File: config.mk
export PLATFORM = asap7
export DESIGN_NAME = iiitb_uart_rx
export DESIGN_NICKNAME = d
export VERILOG_FILES = /design/src/rtl/iiitb_uart_rx.sv
export SDC_FILE = /design/constraint.sdc
export NUM_CORES = 1
export LEC_CHECK = 0
export BUFFER_PORTS_ARGS = -buffer_cell BUFx2_ASAP7_75t_R
export CORE_UTILIZATION = 29
export CORNER = BC
export CTS_BUF_LIST = BUFx8_ASAP7_75t_R
export CTS_CLUSTER_DIAMETER = 15
export CTS_CLUSTER_SIZE = 16
export DETAILED_ROUTE_END_ITERATION = 16
export GPL_ROUTABILITY_DRIVEN = 0
export SETUP_SLACK_MARGIN = 10.0
export SYNTH_ARGS = -nofsm -noshare
export SYNTH_HDL_FRONTEND = slang
export SYNTH_SLANG_ARGS = --single-unit
File: constraint.sdc
# times in ps, capacitances in fF
create_clock -name clk -period 190 [get_ports clk]
set_clock_uncertainty 10 [all_clocks]
set_input_delay 28.5 -clock clk [delete_from_list [all_inputs] [get_ports clk]]
set_output_delay 28.5 -clock clk [all_outputs]
set_load 2 [all_outputs]
File: src/rtl/iiitb_uart_rx.sv
// 8N1 UART receiver with 16x oversampling and a selectable oversample-tick period.
// Reports good bytes with data_valid, bad stop bits with frame_err, and holds in BREAK while the line stays low.
module iiitb_uart_rx (
  input  logic       clk,
  input  logic       reset,
  input  logic [1:0] sel,
  input  logic       rx,
  output logic [7:0] data_out,
  output logic       data_valid,
  output logic       frame_err,
  output logic       busy
);

  localparam logic [2:0] IDLE  = 3'd0;
  localparam logic [2:0] START = 3'd1;
  localparam logic [2:0] DATA  = 3'd2;
  localparam logic [2:0] STOP  = 3'd3;
  localparam logic [2:0] BREAK = 3'd4;

  logic       rx_p0;
  logic       rxs;
  logic       rxs_d;
  logic [1:0] warm_p;
  logic       armed;
  logic [2:0] state;
  logic [1:0] sel_l;
  logic [2:0] presc;
  logic [3:0] tick_cnt;
  logic [2:0] bit_idx;
  logic [7:0] shreg;
  logic       tick;
  logic       start_edge;

  // Last prescaler count for each baud select (N-1 for N = 8/4/2/1).
  function automatic logic [2:0] presc_max(input logic [1:0] s);
    logic [2:0] m;
    case (s)
      2'b00:   m = 3'd7;
      2'b01:   m = 3'd3;
      2'b10:   m = 3'd1;
      default: m = 3'd0;
    endcase
    return m;
  endfunction

  assign tick       = (presc == presc_max(sel_l));
  // armed blocks a line that is already low at reset release from looking like a start edge.
  assign start_edge = armed & rxs_d & ~rxs;
  assign busy       = (state != IDLE);

  // Synchronizer stage: rx -> rx_p0 -> rxs, plus edge-detect history.
  always_ff @(posedge clk or negedge reset) begin
    if (!reset) begin
      rx_p0  <= 1'b1;
      rxs    <= 1'b1;
      rxs_d  <= 1'b1;
      warm_p <= 2'b00;
      armed  <= 1'b0;
    end else begin
      rx_p0  <= rx;
      rxs    <= rx_p0;
      rxs_d  <= rxs;
      warm_p <= {warm_p[0], 1'b1};
      if (warm_p[1] && rxs)
        armed <= 1'b1;
    end
  end

  // Framing stage: prescaler, tick counter and receive FSM.
  always_ff @(posedge clk or negedge reset) begin
    if (!reset) begin
      state      <= IDLE;
      sel_l      <= 2'b00;
      presc      <= 3'd0;
      tick_cnt   <= 4'd0;
      bit_idx    <= 3'd0;
      shreg      <= 8'h00;
      data_out   <= 8'h00;
      data_valid <= 1'b0;
      frame_err  <= 1'b0;
    end else begin
      data_valid <= 1'b0;
      frame_err  <= 1'b0;

      if (state == IDLE || tick)
        presc <= 3'd0;
      else
        presc <= presc + 3'd1;

      case (state)
        IDLE: begin
          if (start_edge) begin
            state    <= START;
            sel_l    <= sel;
            tick_cnt <= 4'd0;
            bit_idx  <= 3'd0;
          end
        end

        START: begin
          if (tick) begin
            if (tick_cnt == 4'd7) begin
              tick_cnt <= 4'd0;
              state    <= rxs ? IDLE : DATA;
            end else begin
              tick_cnt <= tick_cnt + 4'd1;
            end
          end
        end

        DATA: begin
          if (tick) begin
            if (tick_cnt == 4'd15) begin
              tick_cnt       <= 4'd0;
              shreg[bit_idx] <= rxs;
              bit_idx        <= bit_idx + 3'd1;
              if (bit_idx == 3'd7)
                state <= STOP;
            end else begin
              tick_cnt <= tick_cnt + 4'd1;
            end
          end
        end

        STOP: begin
          if (tick) begin
            if (tick_cnt == 4'd15) begin
              tick_cnt <= 4'd0;
              if (rxs) begin
                data_out   <= shreg;
                data_valid <= 1'b1;
                state      <= IDLE;
              end else begin
                frame_err <= 1'b1;
                state     <= BREAK;
              end
            end else begin
              tick_cnt <= tick_cnt + 4'd1;
            end
          end
        end

        BREAK: begin
          if (rxs)
            state <= IDLE;
        end

        default: state <= IDLE;
      endcase
    end
  end

endmodule

==> run summary <==
========================================================================================
CP required                                                                       203 ps
Xor/xnor share of the synthesized area                                             2.11%
Transition time at the pin with the least slew margin                            83.5 ps
Crit path max fanout                                                                   8
Result of the run                                                           finished with violations
Die Height                                                                       12.5 um
Total setup violations reported at the end of the flow                                27
Share of cells above drive strength 1                                              40.1%
Sequential share of the synthesized area                                           46.5%
IO Port Bufs                                                                          15
Number of failing hold endpoints at the final stage                                    0
Ports placed on the boundary                                                          16
Residual antenna-violating net count after detailed routing                            0
Main combinational cell family by area after synthesis                      simple AND/OR/NAND/NOR gates
Pleak                                                                            24.1 nW
Number of instances in the placed design                                             374
Simple-gate share of the synthesized area                                          24.1%
Count of inserted antenna diode cells                                                  0
Critical Setup Path Class                                                     reg -> reg
Post-synthesis compound-gate area fraction                                         19.3%
Starting Density                                                                   29.7%
Cell row count                                                                        38
Syn avg cell area                                                            0.148 sq um
Post-synth design cell area                                                   31.8 sq um
Cell depth of the worst flop-to-flop path                                              6
Post-synthesis cell count                                                            215
Die ar.                                                                        155 sq um
Clk Latency, worst-skew pair                                                       37 ps
Width of the chip                                                                12.5 um
Number of levels the H-tree was split into                                             2
Sort of element at the start of the critical path                               register
Total clock buffers created by CTS                                                     5
Detailed-route wire length                                                        644 um
Worst slew margin relative to its limit                                            73.9%
Layout area overhead                                                               34.9%
Number of pins with negative max-slew slack in the final report                        0
Master cell of the clock root buffer                                        BUFx8_ASAP7_75t_R
Sum of net half-perimeters after detailed placement                               465 um
Unrepaired setup endpoints after global routing                                      yes
1st-pass router iterations                                                             4
Max VDD drop                                                                   0.00813 V
Remaining design rule violation count                                                  0
Largest net degree at the start of global routing                                     24
Sink count of the clock tree                                                          39
Slowest CP cell                                                             DFFASRHQNx1_ASAP7_75t_R
Ordered list of cells on the worst path                                     BUFx6f > XOR2x1 > AND4x2 > OA31x2 > AND5x1 > OA21x2
Number of distinct library cells after synthesis                                      37
Nets                                                                                 328
Flop and latch count out of synthesis                                                 39
Global-route usage over all layers                                                 5.28%
Violations in the final reports                                             negative setup slack
Via count of the first global-routing pass                                          2224
Final hold slack                                                                 3.10 ps
Max-capacitance violation count                                                        0
Synth warn                                                                             1
Power per standard cell area                                                30400 nW/um^2
Overall overflow remaining after global route                                          0
Number of buffers on the longest clock path                                            2
Clock slew at the register clock pins of the worst setup and hold paths            12 ps
Drt first-iter violations                                                             62
Critical path's largest stage delay                                                46 ps
Core area                                                                      107 sq um
Fmax                                                                            4810 MHz
Path category of the worst min-delay check                                     in -> reg
Count of vias placed by the detailed router                                         2454
Fillers                                                                              541
Post-DR vias/cell                                                                   6.14
Data arrival time of the critical path                                            220 ps
TritonCTS clock tree                                                                done
Wire length per cell                                                             1.61 um
Post-Route Utilization                                                             40.1%
CP Capture Type                                                                 register
Global-route wire length before repair                                           1.04 mm
Final instance count without filler cells                                            400
Crit path time final                                                              208 ps
Portion of the clock cycle consumed by the worst path in the final layout           109%
Smallest setup slack after layout                                               -17.7 ps
Fraction of the mapped netlist area in adder cells                                    0%
Hold Path Depth                                                                        3
========================================================================================
timing repair:
action                                  in CTS  in global routing
gates cloned                                 1                  0
hold buffers                                 3                  0
pin swaps                                   15                 10
gates resized for setup                      9                  2
hold endpoints to repair                    20                  0
setup buffers                                9                  5
endpoints found under the setup margin      31                 32
final timing paths:
kind                                      startpoint                       to  slack [ps]
worst min-delay path                          sel[1]     sel_l[1]$_DFFE_PN0P_           3
max in group asynchronous                      reset  tick_cnt[0]$_DFFE_PN0P_         117
min in group asynchronous                      reset  data_out[0]$_DFFE_PN0P_           3
worst min register to register       rx_p0$_DFF_PN1_            rxs$_DFF_PN1_          21
worst max register to register  sel_l[0]$_DFFE_PN0P_     shreg[0]$_DFFE_PN0P_         -18
worst max-delay path            sel_l[0]$_DFFE_PN0P_     shreg[0]$_DFFE_PN0P_         -18
per-layer routing:
layer / vias up / wire length (um) / track usage, %
M6: 0 / 0 / 0
M4: 12 / 56 / 1.60
M3: 107 / 328 / 10.7
M5: 0 / 9 / 1.33
M2: 1386 / 250 / 12.2
M1: 949 / - / -
M7: - / 0 / 0
state kept, by name (all words and copies together), names as in the netlist:
register and flops:
presc 3, armed 1, sel_l 2, rxs_d 1, frame_err 1, tick_cnt 4, data_valid 1, rx_p0 1
state 3, rxs 1, bit_idx 3, warm_p 2, shreg 8, data_out 8
cell type report:
class / count / area (sq um) / share of cell area, %
sequential: 39 / 14.8 / 34.5
tap: 76 / 2.22 / 5.17
clock inverter: 2 / 0.131 / 0.306
clock buffer: 6 / 1.05 / 2.45
timing repair buffer: 71 / 6.55 / 15.3
inverter: 31 / 1.40 / 3.27
tie: 40 / 1.75 / 4.08
multi-input combinational: 135 / 15.0 / 35.0
report_power, final:
| group | leakage (nW) | internal, mW | switching [mW] |
|---|---|---|---|
| clock network | 0.995 | 0.147 | 0.110 |
| registers | 4.11 | 0.265 | 0.0302 |
| logic | 19.0 | 0.406 | 0.344 |
kinds of logic after synthesis:
| family | Yosys count |
|---|---|
| AND/OR/NAND/NOR | 78 |
| flip-flops | 39 |
| AO/OA/AOI/OAI | 52 |
| XOR/XNOR | 4 |
| other | 1 |
| buffers and inverters | 41 |
critical path, delay by kind of cell, from the launching register on:
family | cells | cell delay (ps)
xor gates and xnor gates | 1 | 15
and+or+nand+nor | 2 | 60
DFF | 1 | 46
AOI/OAI and AO/OA | 2 | 44
buffers and inverters | 1 | 17
synthesized netlist by cell type:
cell / n / area, sq um
AND2x2_ASAP7_75t_R: 8 / 0.700
AND3x1_ASAP7_75t_R: 16 / 1.40
AND4x1_ASAP7_75t_R: 5 / 0.510
AND4x2_ASAP7_75t_R: 1 / 0.117
AND5x1_ASAP7_75t_R: 7 / 0.816
AO21x1_ASAP7_75t_R: 9 / 0.787
AO221x1_ASAP7_75t_R: 1 / 0.146
AO31x2_ASAP7_75t_R: 1 / 0.233
AO33x2_ASAP7_75t_R: 1 / 0.146
AOI21x1_ASAP7_75t_R: 12 / 1.40
AOI221x1_ASAP7_75t_R: 1 / 0.204
BUFx2_ASAP7_75t_R: 3 / 0.219
BUFx3_ASAP7_75t_R: 2 / 0.175
BUFx6f_ASAP7_75t_R: 5 / 0.729
DFFASRHQNx1_ASAP7_75t_R: 39 / 14.8
INVx1_ASAP7_75t_R: 30 / 1.31
INVx2_ASAP7_75t_R: 1 / 0.0583
NAND2x1_ASAP7_75t_R: 7 / 0.612
NOR2x1_ASAP7_75t_R: 7 / 0.612
OA211x2_ASAP7_75t_R: 5 / 0.583
OA21x2_ASAP7_75t_R: 13 / 1.33
OA22x2_ASAP7_75t_R: 1 / 0.146
OA31x2_ASAP7_75t_R: 2 / 0.437
OAI21x1_ASAP7_75t_R: 5 / 0.583
OAI22x1_ASAP7_75t_R: 1 / 0.146
OR2x2_ASAP7_75t_R: 1 / 0.0875
OR3x1_ASAP7_75t_R: 5 / 0.437
OR3x2_ASAP7_75t_R: 1 / 0.102
OR3x4_ASAP7_75t_R: 1 / 0.131
OR4x1_ASAP7_75t_R: 6 / 0.612
OR4x2_ASAP7_75t_R: 4 / 0.467
OR5x1_ASAP7_75t_R: 9 / 1.05
TIEHIx1_ASAP7_75t_R: 1 / 0.0437
XNOR2x1_ASAP7_75t_R: 1 / 0.175
XNOR2x2_ASAP7_75t_R: 1 / 0.160
XOR2x1_ASAP7_75t_R: 1 / 0.175
XOR2x2_ASAP7_75t_R: 1 / 0.160
placed cells by master, fill, tap and decap left out, types with 2 or more instances in the layout:
master	n
AND2x2_ASAP7_75t_R	8
AND3x1_ASAP7_75t_R	13
AND3x2_ASAP7_75t_R	2
AND4x1_ASAP7_75t_R	3
AND4x2_ASAP7_75t_R	3
AND5x1_ASAP7_75t_R	7
AO21x1_ASAP7_75t_R	9
AO31x2_ASAP7_75t_R	2
AOI21x1_ASAP7_75t_R	12
BUFx2_ASAP7_75t_R	17
BUFx3_ASAP7_75t_R	44
BUFx6f_ASAP7_75t_R	10
BUFx8_ASAP7_75t_R	6
DFFASRHQNx1_ASAP7_75t_R	39
INVx1_ASAP7_75t_R	29
INVx2_ASAP7_75t_R	2
INVx3_ASAP7_75t_R	2
NAND2x1_ASAP7_75t_R	7
NOR2x1_ASAP7_75t_R	5
NOR2x2_ASAP7_75t_R	2
OA211x2_ASAP7_75t_R	5
OA21x2_ASAP7_75t_R	13
OA31x2_ASAP7_75t_R	2
OAI21x1_ASAP7_75t_R	5
OR3x1_ASAP7_75t_R	5
OR4x1_ASAP7_75t_R	6
OR4x2_ASAP7_75t_R	4
OR5x1_ASAP7_75t_R	9
TIEHIx1_ASAP7_75t_R	40
through the flow:
| step | instance area [sq um] | setup WS, ps | TNS (ps) | total power, mW |
|---|---|---|---|---|
| global placement | 39.6 | -15.9 | -242 | 0.939 |
| detailed placement | 39.6 | -18.5 | -293 | 0.945 |
| floorplan | 33.7 | -15.8 | -142 | 0.770 |
| global route | 42.9 | -20.7 | -433 | 1.34 |
| finish | 42.9 | -17.7 | -327 | 1.30 |
| CTS | 42.3 | -18.8 | -322 | 1.27 |
Power figures use the tool's default switching activity.
